## src/rtl/dlx_bus_pkg.sv

```systemverilog
`default_nettype none
// ============================================================================
// Module      : dlx_bus_pkg
// Description : Shared types and helpers for the DLX data-side bus router.
//               Contents:
//                 - FSM state encoding (IDLE / WAIT_ACK / RESP)
//                 - default error read-data word
//                 - slave-index extraction from a byte address
// Revision    : 1.0 - initial release
// ============================================================================
package dlx_bus_pkg;

  typedef enum logic [1:0] {
    IDLE     = 2'd0,
    WAIT_ACK = 2'd1,
    RESP     = 2'd2
  } bus_state_e;

  localparam logic [31:0] ERR_DATA_DEFAULT = 32'hDEAD_BEEF;

  // Returns the top sel_bits of an addr_width-bit address. The address is
  // passed zero-extended to 64 bits so one helper serves any ADDR_WIDTH.
  function automatic int unsigned slave_index(input logic [63:0] addr,
                                              input int unsigned addr_width,
                                              input int unsigned sel_bits);
    logic [63:0] shifted;
    logic [63:0] mask;
    shifted = addr >> (addr_width - sel_bits);
    mask    = (64'd1 << sel_bits) - 64'd1;
    return 32'(shifted & mask);
  endfunction

endpackage
`default_nettype wire

```

## src/rtl/dlx_data_bus_router_if.sv

```systemverilog
`default_nettype none
// ============================================================================
// Module      : dlx_data_bus_router_if
// Description : Bundles the processor data port and the per-slave bus of the
//               DLX data bus router.
//               master modport : processor + slave models side
//               slave modport  : router side
// Revision    : 1.0 - initial release
// ============================================================================
interface dlx_data_bus_router_if #(
  parameter int DATA_WIDTH = 32,
  parameter int ADDR_WIDTH = 32,
  parameter int NUM_SLAVES = 4
);

  // Processor side
  logic                             data_rd_en;
  logic                             data_wr_en;
  logic [ADDR_WIDTH-1:0]            data_addr;
  logic [DATA_WIDTH-1:0]            data_write;
  logic [DATA_WIDTH-1:0]            data_read;
  logic                             data_valid;
  logic                             data_busy;
  logic                             bus_err;

  // Slave side
  logic [NUM_SLAVES-1:0]            slv_rd_en;
  logic [NUM_SLAVES-1:0]            slv_wr_en;
  logic [ADDR_WIDTH-1:0]            slv_addr;
  logic [DATA_WIDTH-1:0]            slv_wr_data;
  logic [NUM_SLAVES*DATA_WIDTH-1:0] slv_rd_data;
  logic [NUM_SLAVES-1:0]            slv_ack;

  modport master (
    output data_rd_en, data_wr_en, data_addr, data_write,
    input  data_read, data_valid, data_busy, bus_err,
    input  slv_rd_en, slv_wr_en, slv_addr, slv_wr_data,
    output slv_rd_data, slv_ack
  );

  modport slave (
    input  data_rd_en, data_wr_en, data_addr, data_write,
    output data_read, data_valid, data_busy, bus_err,
    output slv_rd_en, slv_wr_en, slv_addr, slv_wr_data,
    input  slv_rd_data, slv_ack
  );

endinterface
`default_nettype wire

```

## src/rtl/dlx_data_bus_router_timeout_cnt.sv

```systemverilog
`default_nettype none
// ============================================================================
// Module      : bus_timeout_cnt
// Description : Ack-wait watchdog counter for the DLX data bus router.
//               Only instantiated when DATA_BUS_ROUTER_TIMEOUT_EN is defined.
// Ports       : clk, rst_n (async, active-low)
//               clr    - zero the count (entry into the wait state)
//               en     - count one wait cycle
//               expire - high in the TIMEOUT_CYCLES-th enabled cycle
// Revision    : 1.0 - initial release
// ============================================================================
module bus_timeout_cnt #(
  parameter int TIMEOUT_CYCLES = 255
) (
  input  logic clk,
  input  logic rst_n,
  input  logic clr,
  input  logic en,
  output logic expire
);

  localparam int CNT_W = $clog2(TIMEOUT_CYCLES + 1);

  logic [CNT_W-1:0] cnt_q;
  logic [CNT_W-1:0] cnt_d;

  // Count starts at 0 in the first wait cycle, so the last permitted wait
  // cycle is the one where the count reads TIMEOUT_CYCLES-1.
  assign expire = en && (cnt_q == CNT_W'(TIMEOUT_CYCLES - 1));

  always_comb begin
    cnt_d = cnt_q;
    if (clr) begin
      cnt_d = '0;
    end else if (en && !expire) begin
      cnt_d = cnt_q + CNT_W'(1);
    end
  end

  always_ff @(posedge clk or negedge rst_n) begin
    if (!rst_n) begin
      cnt_q <= '0;
    end else begin
      cnt_q <= cnt_d;
    end
  end

endmodule
`default_nettype wire

```

## src/rtl/dlx_data_bus_router.sv

```systemverilog
`default_nettype none
// ============================================================================
// Module      : dlx_data_bus_router
// Description : N-way data-side bus router between the DLX data port and
//               NUM_SLAVES memory-mapped slaves. The top SEL_BITS address
//               bits pick the slave; requests complete through a registered
//               strobe/ack handshake with a one-cycle data_valid pulse.
//               Unmapped addresses and simultaneous read+write requests end
//               in an error response (bus_err, ERR_DATA for reads).
// Ports       : clk, rst_n (async, active-low), bus (slave modport of
//               dlx_data_bus_router_if: processor port + slave channels)
// Options     : DATA_BUS_ROUTER_TIMEOUT_EN - ack-wait watchdog
//               (TIMEOUT_CYCLES); absent by default.
// Revision    : 1.0 - initial release
// ============================================================================
module dlx_data_bus_router
  import dlx_bus_pkg::*;
#(
  parameter int                    DATA_WIDTH     = 32,
  parameter int                    ADDR_WIDTH     = 32,
  parameter int                    NUM_SLAVES     = 4,
  parameter int                    SEL_BITS       = 2,
  parameter int                    TIMEOUT_CYCLES = 255,
  parameter logic [DATA_WIDTH-1:0] ERR_DATA       = ERR_DATA_DEFAULT
) (
  input  logic                  clk,
  input  logic                  rst_n,
  dlx_data_bus_router_if.slave  bus
);

  // Clears the select bits so slaves see a local address.
  localparam logic [ADDR_WIDTH-1:0] ADDR_KEEP = {ADDR_WIDTH{1'b1}} >> SEL_BITS;

  bus_state_e            state_q,       state_d;
  logic [SEL_BITS-1:0]   idx_q,         idx_d;
  logic                  is_rd_q,       is_rd_d;
  logic [DATA_WIDTH-1:0] data_read_q,   data_read_d;
  logic                  data_valid_q,  data_valid_d;
  logic                  data_busy_q,   data_busy_d;
  logic                  bus_err_q,     bus_err_d;
  logic [NUM_SLAVES-1:0] slv_rd_en_q,   slv_rd_en_d;
  logic [NUM_SLAVES-1:0] slv_wr_en_q,   slv_wr_en_d;
  logic [ADDR_WIDTH-1:0] slv_addr_q,    slv_addr_d;
  logic [DATA_WIDTH-1:0] slv_wr_data_q, slv_wr_data_d;

  logic                  req_idx_valid;
  logic [SEL_BITS-1:0]   req_idx;
  logic                  timeout_expire;

  assign req_idx       = SEL_BITS'(slave_index(64'(bus.data_addr), ADDR_WIDTH, SEL_BITS));
  assign req_idx_valid = int'(req_idx) < NUM_SLAVES;

`ifdef DATA_BUS_ROUTER_TIMEOUT_EN
  logic to_clr;
  logic to_en;

  assign to_clr = (state_q != WAIT_ACK) && (state_d == WAIT_ACK);
  assign to_en  = (state_q == WAIT_ACK);

  bus_timeout_cnt #(
    .TIMEOUT_CYCLES (TIMEOUT_CYCLES)
  ) u_timeout_cnt (
    .clk    (clk),
    .rst_n  (rst_n),
    .clr    (to_clr),
    .en     (to_en),
    .expire (timeout_expire)
  );
`else
  // No watchdog: the ack wait is unbounded. The comparison is constant-false
  // and keeps TIMEOUT_CYCLES referenced in this build.
  assign timeout_expire = (TIMEOUT_CYCLES < 0);
`endif

  always_comb begin
    state_d       = state_q;
    idx_d         = idx_q;
    is_rd_d       = is_rd_q;
    data_read_d   = data_read_q;
    data_valid_d  = 1'b0;
    data_busy_d   = data_busy_q;
    bus_err_d     = 1'b0;
    slv_addr_d    = slv_addr_q;
    slv_wr_data_d = slv_wr_data_q;
    slv_rd_en_d   = '0;
    slv_wr_en_d   = '0;

    unique case (state_q)
      IDLE: begin
        if (bus.data_rd_en || bus.data_wr_en) begin
          data_busy_d   = 1'b1;
          idx_d         = req_idx;
          is_rd_d       = bus.data_rd_en;
          slv_addr_d    = bus.data_addr & ADDR_KEEP;
          slv_wr_data_d = bus.data_write;
          if ((bus.data_rd_en && bus.data_wr_en) || !req_idx_valid) begin
            state_d      = RESP;
            data_valid_d = 1'b1;
            bus_err_d    = 1'b1;
            if (bus.data_rd_en) begin
              data_read_d = ERR_DATA;
            end
          end else begin
            state_d = WAIT_ACK;
          end
        end
      end

      WAIT_ACK: begin
        // Only the selected slave's ack counts; an ack wins over a
        // simultaneous watchdog expiry.
        if (bus.slv_ack[idx_q]) begin
          state_d      = RESP;
          data_valid_d = 1'b1;
          if (is_rd_q) begin
            data_read_d = bus.slv_rd_data[int'(idx_q)*DATA_WIDTH +: DATA_WIDTH];
          end
        end else if (timeout_expire) begin
          state_d      = RESP;
          data_valid_d = 1'b1;
          bus_err_d    = 1'b1;
          if (is_rd_q) begin
            data_read_d = ERR_DATA;
          end
        end
      end

      RESP: begin
        state_d     = IDLE;
        data_busy_d = 1'b0;
      end

      default: begin
        state_d     = IDLE;
        data_busy_d = 1'b0;
      end
    endcase

    // Strobes are registered: high for every cycle spent in WAIT_ACK.
    if (state_d == WAIT_ACK) begin
      for (int i = 0; i < NUM_SLAVES; i++) begin
        slv_rd_en_d[i] =  is_rd_d && (int'(idx_d) == i);
        slv_wr_en_d[i] = !is_rd_d && (int'(idx_d) == i);
      end
    end
  end

  always_ff @(posedge clk or negedge rst_n) begin
    if (!rst_n) begin
      state_q       <= IDLE;
      idx_q         <= '0;
      is_rd_q       <= 1'b0;
      data_read_q   <= '0;
      data_valid_q  <= 1'b0;
      data_busy_q   <= 1'b0;
      bus_err_q     <= 1'b0;
      slv_rd_en_q   <= '0;
      slv_wr_en_q   <= '0;
      slv_addr_q    <= '0;
      slv_wr_data_q <= '0;
    end else begin
      state_q       <= state_d;
      idx_q         <= idx_d;
      is_rd_q       <= is_rd_d;
      data_read_q   <= data_read_d;
      data_valid_q  <= data_valid_d;
      data_busy_q   <= data_busy_d;
      bus_err_q     <= bus_err_d;
      slv_rd_en_q   <= slv_rd_en_d;
      slv_wr_en_q   <= slv_wr_en_d;
      slv_addr_q    <= slv_addr_d;
      slv_wr_data_q <= slv_wr_data_d;
    end
  end

  assign bus.data_read   = data_read_q;
  assign bus.data_valid  = data_valid_q;
  assign bus.data_busy   = data_busy_q;
  assign bus.bus_err     = bus_err_q;
  assign bus.slv_rd_en   = slv_rd_en_q;
  assign bus.slv_wr_en   = slv_wr_en_q;
  assign bus.slv_addr    = slv_addr_q;
  assign bus.slv_wr_data = slv_wr_data_q;

endmodule
`default_nettype wire

```

## src/flat_wrapper.sv

```systemverilog
// flat-port wrapper written by rule: the top's interface ports become plain ports
module dlx_data_bus_router_flat import dlx_bus_pkg::*;
#(
  parameter int                    DATA_WIDTH     = 32,
  parameter int                    ADDR_WIDTH     = 32,
  parameter int                    NUM_SLAVES     = 4,
  parameter int                    SEL_BITS       = 2,
  parameter int                    TIMEOUT_CYCLES = 255,
  parameter logic [DATA_WIDTH-1:0] ERR_DATA       = ERR_DATA_DEFAULT
)
  (clk, rst_n, bus_data_rd_en, bus_data_wr_en, bus_data_addr, bus_data_write, bus_data_read, bus_data_valid, bus_data_busy, bus_bus_err, bus_slv_rd_en, bus_slv_wr_en, bus_slv_addr, bus_slv_wr_data, bus_slv_rd_data, bus_slv_ack);
  dlx_data_bus_router_if #(.DATA_WIDTH(DATA_WIDTH), .ADDR_WIDTH(ADDR_WIDTH), .NUM_SLAVES(NUM_SLAVES)) bus_i ();
  input  logic clk;
  input  logic rst_n;
  input wire logic [$bits(bus_i.data_rd_en)-1:0] bus_data_rd_en;
  input wire logic [$bits(bus_i.data_wr_en)-1:0] bus_data_wr_en;
  input wire logic [$bits(bus_i.data_addr)-1:0] bus_data_addr;
  input wire logic [$bits(bus_i.data_write)-1:0] bus_data_write;
  output wire logic [$bits(bus_i.data_read)-1:0] bus_data_read;
  output wire logic [$bits(bus_i.data_valid)-1:0] bus_data_valid;
  output wire logic [$bits(bus_i.data_busy)-1:0] bus_data_busy;
  output wire logic [$bits(bus_i.bus_err)-1:0] bus_bus_err;
  output wire logic [$bits(bus_i.slv_rd_en)-1:0] bus_slv_rd_en;
  output wire logic [$bits(bus_i.slv_wr_en)-1:0] bus_slv_wr_en;
  output wire logic [$bits(bus_i.slv_addr)-1:0] bus_slv_addr;
  output wire logic [$bits(bus_i.slv_wr_data)-1:0] bus_slv_wr_data;
  input wire logic [$bits(bus_i.slv_rd_data)-1:0] bus_slv_rd_data;
  input wire logic [$bits(bus_i.slv_ack)-1:0] bus_slv_ack;
  assign bus_i.data_rd_en = bus_data_rd_en;
  assign bus_i.data_wr_en = bus_data_wr_en;
  assign bus_i.data_addr = bus_data_addr;
  assign bus_i.data_write = bus_data_write;
  assign bus_data_read = bus_i.data_read;
  assign bus_data_valid = bus_i.data_valid;
  assign bus_data_busy = bus_i.data_busy;
  assign bus_bus_err = bus_i.bus_err;
  assign bus_slv_rd_en = bus_i.slv_rd_en;
  assign bus_slv_wr_en = bus_i.slv_wr_en;
  assign bus_slv_addr = bus_i.slv_addr;
  assign bus_slv_wr_data = bus_i.slv_wr_data;
  assign bus_i.slv_rd_data = bus_slv_rd_data;
  assign bus_i.slv_ack = bus_slv_ack;
  dlx_data_bus_router #(.DATA_WIDTH(DATA_WIDTH), .ADDR_WIDTH(ADDR_WIDTH), .NUM_SLAVES(NUM_SLAVES), .SEL_BITS(SEL_BITS), .TIMEOUT_CYCLES(TIMEOUT_CYCLES), .ERR_DATA(ERR_DATA)) u_core (.clk(clk), .rst_n(rst_n), .bus(bus_i));
endmodule
```

## config.mk

```make
export PLATFORM = asap7
export DESIGN_NAME = dlx_data_bus_router_flat
export DESIGN_NICKNAME = d
export VERILOG_FILES = /design/src/rtl/dlx_bus_pkg.sv /design/src/rtl/dlx_data_bus_router_if.sv /design/src/rtl/dlx_data_bus_router_timeout_cnt.sv /design/src/rtl/dlx_data_bus_router.sv /design/src/flat_wrapper.sv
export SDC_FILE = /design/constraint.sdc
export NUM_CORES = 1
export LEC_CHECK = 0
export ABC_CLOCK_PERIOD_IN_PS = 300
export BUFFER_PORTS_ARGS = -buffer_cell BUFx2_ASAP7_75t_R
export CAP_MARGIN = 20
export CORE_ASPECT_RATIO = 0.75
export CORE_MARGIN = 3
export CORE_UTILIZATION = 50
export CORNER = TC
export CTS_BUF_LIST = BUFx8_ASAP7_75t_R
export DETAILED_ROUTE_END_ITERATION = 7
export GPL_TIMING_DRIVEN = 0
export PLACE_DENSITY = 0.84
export SETUP_SLACK_MARGIN = 15.0
export SLEW_MARGIN = 5
export SYNTH_ARGS = -nofsm -noshare
export SYNTH_HDL_FRONTEND = slang
export SYNTH_SLANG_ARGS = --single-unit
```

## constraint.sdc

```tcl
# times in ps, capacitances in fF
create_clock -name clk -period 300 [get_ports clk]
set_clock_uncertainty 20 [all_clocks]
set_input_delay 30 -clock clk [delete_from_list [all_inputs] [get_ports clk]]
set_output_delay 30 -clock clk [all_outputs]
set_load 1 [all_outputs]
```

==> results.md, run 1 <==
- Vias: 8285
- Worst skew pair latency: 57 ps
- Fmax: 3590 MHz
- Wire per inst: 2.42 um
- Status: completed
- Synth Register Bits: 109
- H-tree depth: 3
- Vias in the first global route: 7826
- Crit path launch type: register
- XOR/XNOR Fraction of Synth Area: 0.183%
- Largest family of logic cells by synthesized area: compound AO/OA/AOI/OAI gates
- Fraction of layout cells with a size suffix above 1: 52.1%
- HP Start: bus_data_write[23]
- Slowest cell delay on critical path: 81 ps
- Critical R2R Launch: u_core.idx_q[1]
- Power, Total: 0.00255 W
- Critical Path End Type: register
- M4 Routed Length: 661 um
- Initial Util: 51.9%
- WL final: 3140 um
- Cells after DPL: 1173
- Antenna diodes: 0
- Crit path launch: u_core.idx_q[1]
- Max Cap Viol: 0
- Final #Nets: 1413
- Number of port buffers: 304
- Total clock buffers created by CTS: 9
- Largest net degree at the start of global routing: 44
- Yosys Warn Count: 1
- Finished Layout Cells: 1300
- Synth unique cells: 25
- CTS tree: built
- Initial DRT Pass Iterations: 4
- P_int: 0.00156 W
- I/O pins: 307
- DR iter-0 viols: 203
- Fillers: 888
- Logic gate share of total power: 59.7%
- Rows: 41
- Adder-Cell Fraction of Synth Area: 0%
- Overall Global Routing Usage: 9.89%
- Final worst path period need: 279 ps
- Clk root buf: BUFx8
- Sw Share: 39.0%
- Crit path arrival time: 296 ps
- Core area: 169 um2
- Net Switching: 0.000995 W
- Worst VDD drop: 10300 uV
- Via/cell ratio: 6.37
- Die height: 17.5 um
- Die area: 371 um2
- Final setup fails: 0
- Complex-gate fraction of the synthesized area: 24.4%
- Area Overhead vs Synth: 49.0%
- Worst Hold Class: primary input to register
- Simple-gate share of the synthesized area: 16.4%
- Sequential power share: 28.7%
- Hold Fails Final Rpt: 0
- Clock share of power: 11.6%
- DRT M2 WL: 902 um
- Slew Viols, Final: 0
- Worst setup path category: register to register
- Max stage delay cell, worst path: DFFASRHQNx1
- Power Dens Cells: 19600 mW/mm2
- Peak fanout along the critical path: 10
- First-pass GRT wire length: 4510 um
- RSZ-0062 raised after global routing: true
- CTS clk-pin slew, worst paths: 25 ps
- Mapped Cells: 675
- Pin slew with the least headroom to its limit: 59.0 ps
- M3 WL: 1190 um
- DP HPWL: 2500 um
- Post-Syn Area: 87.5 um2
- Chip width: 21.3 um
- Leak: 99.0 nW
- Routed Antenna Nets: 0
- # DRC: 0
- Crit-path cells: INVx2, BUFx3, BUFx4f, OAI21x1, AO21x1, AOI22x1
- Final Wtd Congestion: 0.557
- CTS Sinks: 109
- Avg Cell Area, Syn: 0.130 um2
- Grt ovf: 0
- Slew margin rel.: 81.6%
- CP Data Required Time: 317 ps
- Seq/Total Area, Yosys: 47.2%
- Final period util: 93.0%
- Maximum clock path buffer count: 2
==> synth_stat cells <==
cell	n	area share (%)
INVx1	150	7.5
DFFASRHQNx1	109	47
AO21x1	99	9.9
AND2x2	75	7.5
BUFx2	35	2.9
OR2x2	35	3.5
NAND2x1	34	3.4
OA211x2	34	4.5
OAI21x1	26	3.5
AOI22x1	24	4.0
AND3x1	17	1.7
BUFx3	10	1.0
AO32x1	8	1.1
OA21x2	5	0.58
AOI21x1	2	0.27
INVx2	2	0.13
NOR2x1	2	0.20
AO221x1	1	0.17
AO222x2	1	0.20
AOI211x1	1	0.20
BUFx4f	1	0.13
OR3x1	1	0.10
TIEHIx1	1	0.050
TIELOx1	1	0.050
XOR2x2	1	0.18
==> timing repair <==
action                                  4_1_cts  5_1_grt
pin swaps                                     2       10
setup buffers                                 6        3
hold buffers                                100        0
endpoints found under the setup margin       36       51
cloned                                        2        0
resized for setup                            14       32
hold endpoints to repair                    133        0
==> critical path: cells and delay by family (launching register included) <==
family,cells,cell delay (ps)
buffers and inverters,3,98
flip-flops,1,81
AO/OA/AOI/OAI,3,53
==> flip-flops by register name, summed over array words and instances, names as in the netlist <==
signal                  count
u_core.is_rd_q              1
u_core.state_q              1
u_core.bus.data_read       32
u_core.bus.slv_wr_data     32
u_core.bus.data_valid       1
u_core.bus.slv_rd_en        4
u_core.bus.slv_wr_en        4
u_core.idx_q                2
u_core.bus.bus_err          1
u_core.bus.data_busy        1
u_core.bus.slv_addr        30
==> power groups by stage <==
stage	logic [W]	clock network (W)	registers (W)
after global routing	0.00160	0.000312	0.000740
after detailed placement	0.00141	0	0.000743
final	0.00152	0.000297	0.000732
after floorplan	0.00102	0	0.000735
after global placement	0.00140	0	0.000741
after CTS	0.00148	0.000299	0.000732
==> metal layers <==
metal	up-vias	GRT usage, %	share of wire, %
M7	-	0	0
M6	0	0	0
M5	0	7.23	12
M4	194	8.62	21
M3	792	15.7	38
M2	4207	18.3	29
M1	3092	-	-
==> placed cells by master (no fill, tap or decap), types with 18 or more instances in the layout <==
cell type / netlist / layout
NAND2x1: 34 / 34
OA211x2: 34 / 34
OAI21x1: 26 / 26
BUFx3: 10 / 18
INVx1: 150 / 149
DFFASRHQNx1: 109 / 109
AND2x2: 75 / 75
BUFx2: 35 / 424
OR2x2: 35 / 35
AO21x1: 99 / 99
TIEHIx1: 1 / 109
AOI22x1: 24 / 24
==> cell families after synthesis <==
kind of cell	Yosys count
XOR/XNOR	1
AO/OA/AOI/OAI	201
other	2
buffers and inverters	198
flip-flops	109
AND/OR/NAND/NOR	164
==> final timing paths <==
kind	end	slack (ps)	cells past startpoint
min in group asynchronous	u_core.bus.slv_wr_data[17]	16	6
min	u_core.bus.slv_wr_data[23]	1	4
max reg2reg	u_core.bus.data_read[5]	21	6
max	u_core.bus.data_read[5]	21	6
max in group asynchronous	u_core.bus.data_read[3]	107	9
min reg2reg	u_core.bus.data_read[16]	36	1
==> per-stage QoR <==
| stage | hold WS, ps | area (um2) | TNS (ps) | util [%] | worst slack [ps] |
|---|---|---|---|---|---|
| floorplan | -11.2 | 92.2 | 0 | - | 17.7 |
| global placement | 36.3 | 117 | -168 | 69.3 | -11.8 |
| detailed placement | 2.39 | 118 | -192 | 70.0 | -12.4 |
| CTS | 1.18 | 129 | 0 | 76.6 | 12.2 |
| global route | 0.0987 | 130 | 0 | 77.3 | 14.0 |
| finish | 1.32 | 130 | 0 | 77.3 | 21.1 |
==> layout make-up <==
class / instances / area, um2 / share of cell area, %
flip-flops and latches: 109 / 41.3 / 31.7
multi-input cells: 366 / 35.8 / 27.5
repair buffers: 418 / 31.9 / 24.5
inverters: 152 / 6.69 / 5.13
tie cells: 111 / 4.86 / 3.72
plain buffers: 46 / 4.51 / 3.46
well taps: 82 / 2.39 / 1.83
clock buffers: 10 / 1.75 / 1.34
clock inverters: 6 / 1.09 / 0.839
Note: power is estimated with default switching activity, not from simulation.
==> run 2, diff against run 1 <==
--- a/config.mk
+++ b/config.mk
@@ -8,14 +8,16 @@
 export ABC_CLOCK_PERIOD_IN_PS = 300
 export BUFFER_PORTS_ARGS = -buffer_cell BUFx2_ASAP7_75t_R
 export CAP_MARGIN = 20
+export CELL_PAD_IN_SITES_DETAIL_PLACEMENT = 0
+export CELL_PAD_IN_SITES_GLOBAL_PLACEMENT = 1
 export CORE_ASPECT_RATIO = 0.75
 export CORE_MARGIN = 3
-export CORE_UTILIZATION = 50
+export CORE_UTILIZATION = 38
 export CORNER = TC
 export CTS_BUF_LIST = BUFx8_ASAP7_75t_R
 export DETAILED_ROUTE_END_ITERATION = 7
 export GPL_TIMING_DRIVEN = 0
-export PLACE_DENSITY = 0.84
+export PLACE_DENSITY = 0.86
 export SETUP_SLACK_MARGIN = 15.0
 export SLEW_MARGIN = 5
 export SYNTH_ARGS = -nofsm -noshare
==> run 2 against run 1 <==
  * Combinational power about the same
  * Via count fell by 3.9%
  * Total power shrank 1.1%
  * Design area grew 0.32%
  * Register-to-register slack lost 10 ps
  * Wire length is 1.6% higher
  * Critical path depth grew 2
  * Non-clock buffer count increased by 5
  * Final cell count increased by 1.3%
  * Sequential power hardly changed
  * Largest cell class unchanged
==> results.md, run 2 (same netlist as run 1, synthesis figures left out) <==
- Setup TNS: 0 ps (unchanged)
- Die height: 19.1 um (+9.7%)
- Finished Layout Cells: 1317 (+1.3%)
- Critical Path End Type: register
- Status: completed
- Power Dens Cells: 19300 mW/mm2 (-1.4%)
- Final Wtd Congestion: 0.557 (unchanged)
- Leak: 98.1 nW (-0.88%)
- Largest net degree at the start of global routing: 41 (-6.8%)
- Final setup fails: 0 (unchanged)
- Max Cap Viol: 0 (unchanged)
- DRT M2 WL: 1050 um (+17%)
- Crit path buf inv count: 4 (+1)
- Pin slew with the least headroom to its limit: 136 ps (+77.5 ps)
- M4 Routed Length: 597 um (-9.7%)
- Slowest cell delay on critical path: 74 ps (-7 ps)
- WL final: 3190 um (+1.6%)
- Initial DRT Pass Iterations: 4 (unchanged)
- Maximum clock path buffer count: 2 (unchanged)
- Fraction of layout cells with a size suffix above 1: 52.2% (+0.20 points)
- M3 WL: 1170 um (-1.5%)
- Placed cell areas: 118 um2 (about the same)
- Cells after DPL: 1184 (+0.94%)
- Fillers: 1232 (+39%)
- Grt ovf: 0 (unchanged)
- Multi-input gate area: 35.8 um2 (unchanged)
- Max stage delay cell, worst path: DFFASRHQNx1
- Initial Util: 39.5% (-12 points)
- Clk root buf: BUFx8
- Vias: 7962 (-3.9%)
- Reg area: 41.3 um2 (unchanged)
- Crit path launch type: register
- Hold Fails Final Rpt: 0 (unchanged)
- RSZ-0062 raised after global routing: true
- Crit-path cells: BUFx3, NAND2x1, OA211x2, AOI211x1, BUFx3, BUFx6f, BUFx6f, AOI22x1
- Antenna diodes: 0 (unchanged)
- Wire per inst: 2.42 um (+0.28%)
- Final #Nets: 1418 (+0.35%)
- Worst setup path category: register to register
- CTS tree: built
- # DRC: 0 (unchanged)
- First-pass GRT wire length: 4530 um (+0.49%)
- Commonest non-fill, non-tap cell in the layout: BUFx2
- CTS clk-pin slew, worst paths: 22 ps (-3 ps)
- Total clock buffers created by CTS: 9 (unchanged)
- Slew margin rel.: 57.4% (-24 points)
- Core area: 221 um2 (+31%)
- Fmax: 3460 MHz (-3.6%)
- Die area: 450 um2 (+21%)
- H-tree depth: 3 (unchanged)
- Peak fanout along the critical path: 4 (-6)
- CTS Sinks: 109 (unchanged)
- Vias in the first global route: 7681 (-1.9%)
- Final period util: 96.5% (+3.5 points)
- Chip width: 23.5 um (+11%)
- Overall Global Routing Usage: 8.27% (-1.6 points)
- Via/cell ratio: 6.05 (-5.1%)
- Slew Viols, Final: 0 (unchanged)
- DP HPWL: 2600 um (+4.1%)
- Area Overhead vs Synth: 49.5%
- Number of port buffers: 304 (unchanged)
- Top delay family on crit path: buffers and inverters
- Most frequent cells in the layout: BUFx2 (434), INVx1 (149), DFFASRHQNx1 (109), TIEHIx1 (109), AO21x1 (99)
- Crit path arrival time: 307 ps (+11 ps)
- Rows: 47 (+15%)
- Worst VDD drop: 4930 uV (-52%)
- DR iter-0 viols: 146 (-28%)
- Post-route design area: 131 um2 (+0.32%)
- Final worst path period need: 289 ps (+10.5 ps)
- I/O pins: 307 (unchanged)
- Worst Hold Class: primary input to register
- Routed Antenna Nets: 0 (unchanged)
- CP Data Required Time: 318 ps (about the same)
- Worst skew pair latency: 58 ps (about the same)
==> run 2: cell count changes in the layout (fill, tap and decap cells not counted), sizes merged <==
cell / delta
CKINVDC: +2
BUF: +4
INV: -1
==> run 2: worst paths after layout <==
kind | startpoint | end | slack (ps) | cells past startpoint
worst max-delay path | u_core.idx_q[1] | u_core.bus.data_read[25] | 11 | 8
worst min-delay path | bus_data_write[15] | u_core.bus.slv_wr_data[15] | 3 | 4
max in group asynchronous | rst_n | u_core.bus.data_read[20] | 171 | 6
worst min register to register | u_core.bus.data_read[19] | u_core.bus.data_read[19] | 36 | 1
worst max register to register | u_core.idx_q[1] | u_core.bus.data_read[25] | 11 | 8
min in group asynchronous | rst_n | u_core.bus.data_read[23] | 10 | 5
==> run 2: cell type report <==
type                       count  share of cell area (%)
buffer                        46                    3.21
clock buffer                   9                    1.20
clock inverter                 7                    1.22
inverter                     152                    5.13
multi-input combinational    366                    27.4
sequential                   109                    31.6
tap                           94                    2.10
tie                          111                    3.71
timing repair buffer         423                    24.4
==> run 2: worst register-to-register path, stage delays in order, from the launching register on <==
cell and delay (ps):
DFFASRHQNx1 74, BUFx3 29, NAND2x1 12, OA211x2 32, AOI211x1 20, BUFx3 33
BUFx6f 20, BUFx6f 19, AOI22x1 13
==> run 2: metal layers <==
| metal | GRT usage, % | share of wire [%] |
|---|---|---|
| M3 | 12.9 | 37 |
| M6 | 0 | 0 |
| M4 | 7.30 | 19 |
| M5 | 5.81 | 12 |
| M2 | 15.6 | 33 |
| M7 | 0 | 0 |
==> run 2: repair_timing <==
| item | 4_1_cts | 5_1_grt |
|---|---|---|
| cloned | 0 | 1 |
| endpoints found under the hold margin | 120 | 2 |
| resized for setup | 21 | 10 |
| hold buffers | 103 | 2 |
| setup buffers | 9 | 2 |
| endpoints found under the setup margin | 51 | 55 |
| pin swaps | 4 | 5 |
==> run 2: stage by stage <==
stage	hold slack, ps	worst slack (ps)	power [W]	util [%]
4_1_cts	0.0385	4.41	0.00252	58.8
3_3_place_gp	36.9	-18.4	0.00215	52.9
2_1_floorplan	-11.2	17.7	0.00175	-
6_report	2.55	10.6	0.00253	59.1
3_5_place_dp	24.7	-18.4	0.00217	53.3
5_1_grt	0.0463	1.52	0.00264	59.1
==> run 2: power breakdown <==
group,total (W),internal (W),switching (W)
clock,0.000289,0.000120,0.000169
combinational,0.00151,0.000750,0.000757
sequential,0.000730,0.000662,0.0000681
total,0.00253,0.00153,0.000994
==> run 3, diff against run 2 <==
--- a/config.mk
+++ b/config.mk
@@ -5,19 +5,19 @@
 export SDC_FILE = /design/constraint.sdc
 export NUM_CORES = 1
 export LEC_CHECK = 0
-export ABC_CLOCK_PERIOD_IN_PS = 300
+export ABC_CLOCK_PERIOD_IN_PS = 350
 export BUFFER_PORTS_ARGS = -buffer_cell BUFx2_ASAP7_75t_R
 export CAP_MARGIN = 20
 export CELL_PAD_IN_SITES_DETAIL_PLACEMENT = 0
 export CELL_PAD_IN_SITES_GLOBAL_PLACEMENT = 1
 export CORE_ASPECT_RATIO = 0.75
 export CORE_MARGIN = 3
-export CORE_UTILIZATION = 38
+export CORE_UTILIZATION = 40
 export CORNER = TC
 export CTS_BUF_LIST = BUFx8_ASAP7_75t_R
 export DETAILED_ROUTE_END_ITERATION = 7
 export GPL_TIMING_DRIVEN = 0
-export PLACE_DENSITY = 0.86
+export PLACE_DENSITY = 0.89
 export SETUP_SLACK_MARGIN = 15.0
 export SLEW_MARGIN = 5
 export SYNTH_ARGS = -nofsm -noshare
==> constraint.sdc (replaced) <==
# times in ps, capacitances in fF
create_clock -name clk -period 350 [get_ports clk]
set_clock_uncertainty 20 [all_clocks]
set_input_delay 35 -clock clk [delete_from_list [all_inputs] [get_ports clk]]
set_output_delay 35 -clock clk [all_outputs]
set_load 1 [all_outputs]
==> run 3 against run 2 <==
  * Critical path depth decreased by 2
  * Combinational power decreased by 19%
  * Largest cell class unchanged
  * Register-to-register slack improved by 28 ps
==> results.md, run 3 (same netlist as run 1, synthesis figures left out) <==
- Pre-CTS setup slack: 33.5 ps (+51.9 ps)
- Fmax: 3210 MHz (-7.0%)
- Number of port buffers: 304 (unchanged)
- R2R cell count: 6 (-2)
- I/O pins: 307 (unchanged)
- CTS clk-pin slew, worst paths: 21 ps (about the same)
- Crit path arrival time: 330 ps (+22 ps)
- DR iter-0 viols: 174 (+19%)
- Crit path to: u_core.bus.data_read[9]
- Critical R2R Launch: u_core.idx_q[1]
- Worst skew pair latency: 58 ps (about the same)
- H-tree depth: 3 (unchanged)
- First-pass GRT wire length: 4450 um (-1.9%)
- Slew margin rel.: 58.5% (+1.1 points)
- Overall Global Routing Usage: 8.42% (+0.15 points)
- Final Wtd Congestion: 0.557 (about the same)
- Most frequent cells in the layout: BUFx2 (435), INVx1 (150), DFFASRHQNx1 (109), TIEHIx1 (109), AO21x1 (99)
- Post-CTS setup buffers: 0 (-9)
- Final worst path period need: 311 ps (+21.8 ps)
- Setup TNS: 0 ps (unchanged)
- RSZ-0062 raised after global routing: false
- DP HPWL: 2570 um (-1.0%)
- Worst Hold Class: primary input to register
- Via/cell ratio: 6.05 (about the same)
- Slew Viols, Final: 0 (unchanged)
- Clk root buf: BUFx8
- Commonest non-fill, non-tap cell in the layout: BUFx2
- Vias in the first global route: 7502 (-2.3%)
- Final period util: 88.9% (-7.6 points)
- Grt ovf: 0 (unchanged)
- Initial DRT Pass Iterations: 4 (unchanged)
- Total clock buffers created by CTS: 9 (unchanged)
- Final setup fails: 0 (unchanged)
- Worst setup path category: register to register
- Rows: 46 (-2.1%)
- Vias: 7840 (-1.5%)
- Max Cap Viol: 0 (unchanged)
- Fraction of layout cells with a size suffix above 1: 51.4% (-0.84 points)
- Core area: 211 um2 (-4.6%)
- Finished Layout Cells: 1296 (-1.6%)
- CTS tree: built
- Post-layout util: 60.7% (+1.6 points)
- WHS: 3.30 ps (+0.753 ps)
- Maximum clock path buffer count: 2 (unchanged)
- Cells after DPL: 1183 (-0.084%)
- Final #Nets: 1399 (-1.3%)
- Area Overhead vs Synth: 46.7%
- Worst setup margin: 38.9 ps (+28.2 ps)
- Worst VDD drop: 4060 uV (-18%)
- Leak: 93.8 nW (-4.4%)
- Crit path launch: u_core.idx_q[1]
- Power Dens Cells: 16400 mW/mm2 (-15%)
- WL final: 3110 um (-2.7%)
- Critical Path End Type: register
- Largest net degree at the start of global routing: 31 (-24%)
- R2R Setup Slk: 39 ps (+28 ps)
- Crit Reg-Reg Endpoint: u_core.bus.data_read[9]
- Pin slew with the least headroom to its limit: 133 ps (-3.57 ps)
- Peak fanout along the critical path: 10 (+6)
- Wire per inst: 2.40 um (-1.1%)
- CTS resizes: 0 (-100%)
- Antenna diodes: 0 (unchanged)
- Routed Antenna Nets: 0 (unchanged)
- Die area: 434 um2 (-3.6%)
- # DRC: 0 (unchanged)
- Status: completed
- Die height: 18.8 um (-1.7%)
- Chip width: 23.1 um (-1.9%)
- Initial Util: 41.4% (+1.9 points)
- CP Data Required Time: 369 ps (+51 ps)
- Crit path launch type: register
- CTS Sinks: 109 (unchanged)
- Hold Fails Final Rpt: 0 (unchanged)
[run 3: cell count changes in the layout (fill, tap and decap cells not counted), sizes merged]
cell,previous run,this run
BUF,478,459
[run 3: worst min path at each step]
stage,from,slack (ps),cells after the start,endpoint
6_report,bus_data_wr_en,3,3,u_core.bus.data_valid
5_1_grt,bus_data_wr_en,2,3,u_core.bus.data_valid
4_1_cts,rst_n,0.4,4,u_core.bus.slv_addr[11]
3_5_place_dp,rst_n,31,1,u_core.bus.slv_addr[14]
3_3_place_gp,u_core.bus.data_read[11],37,1,u_core.bus.data_read[11]
2_1_floorplan,rst_n,-6,0,u_core.bus.bus_err
[run 3: timing repair]
item	4_1_cts	5_1_grt
endpoints found under the setup margin	0	0
hold endpoints to repair	117	5
hold buffers	96	1
[run 3: report_power, final]
group / total, W / switching (W) / internal (W)
Clock: 0.000246 / 0.000144 / 0.000103
Sequential: 0.000626 / 0.0000582 / 0.000567
Combinational: 0.00123 / 0.000631 / 0.000598
[run 3: routing by layer]
metal	share of wire (%)	wire (um)	up-vias	global-route usage [%]
M7	0	0	-	0
M6	0.032	1	0	0
M5	11	353	2	5.40
M4	21	644	157	8.21
M3	36	1120	633	13.1
M2	32	989	3984	15.6
M1	-	-	3064	-
[run 3: through the flow]
stage	instance area, um2	total power (W)
2_1_floorplan	92.2	0.00150
3_3_place_gp	117	0.00184
3_5_place_dp	118	0.00186
4_1_cts	128	0.00212
5_1_grt	128	0.00220
6_report	128	0.00210
[run 3: worst max-delay path, stage by stage (launching register included)]
cell	delay (ps)
DFFASRHQNx1	80
INVx2	33
BUFx2	47
BUFx2	54
OAI21x1	16
AO21x1	24
AOI22x1	15
[run 3: layout make-up]
class | instances | area [um2]
fill | 1209 | 83.0
sequential | 109 | 41.3
multi-input combinational | 366 | 35.8
timing repair buffer | 404 | 30.2
inverter | 152 | 6.68
tie | 111 | 4.86
buffer | 46 | 3.54
tap | 92 | 2.68
clock inverter | 7 | 1.59
clock buffer | 9 | 1.57
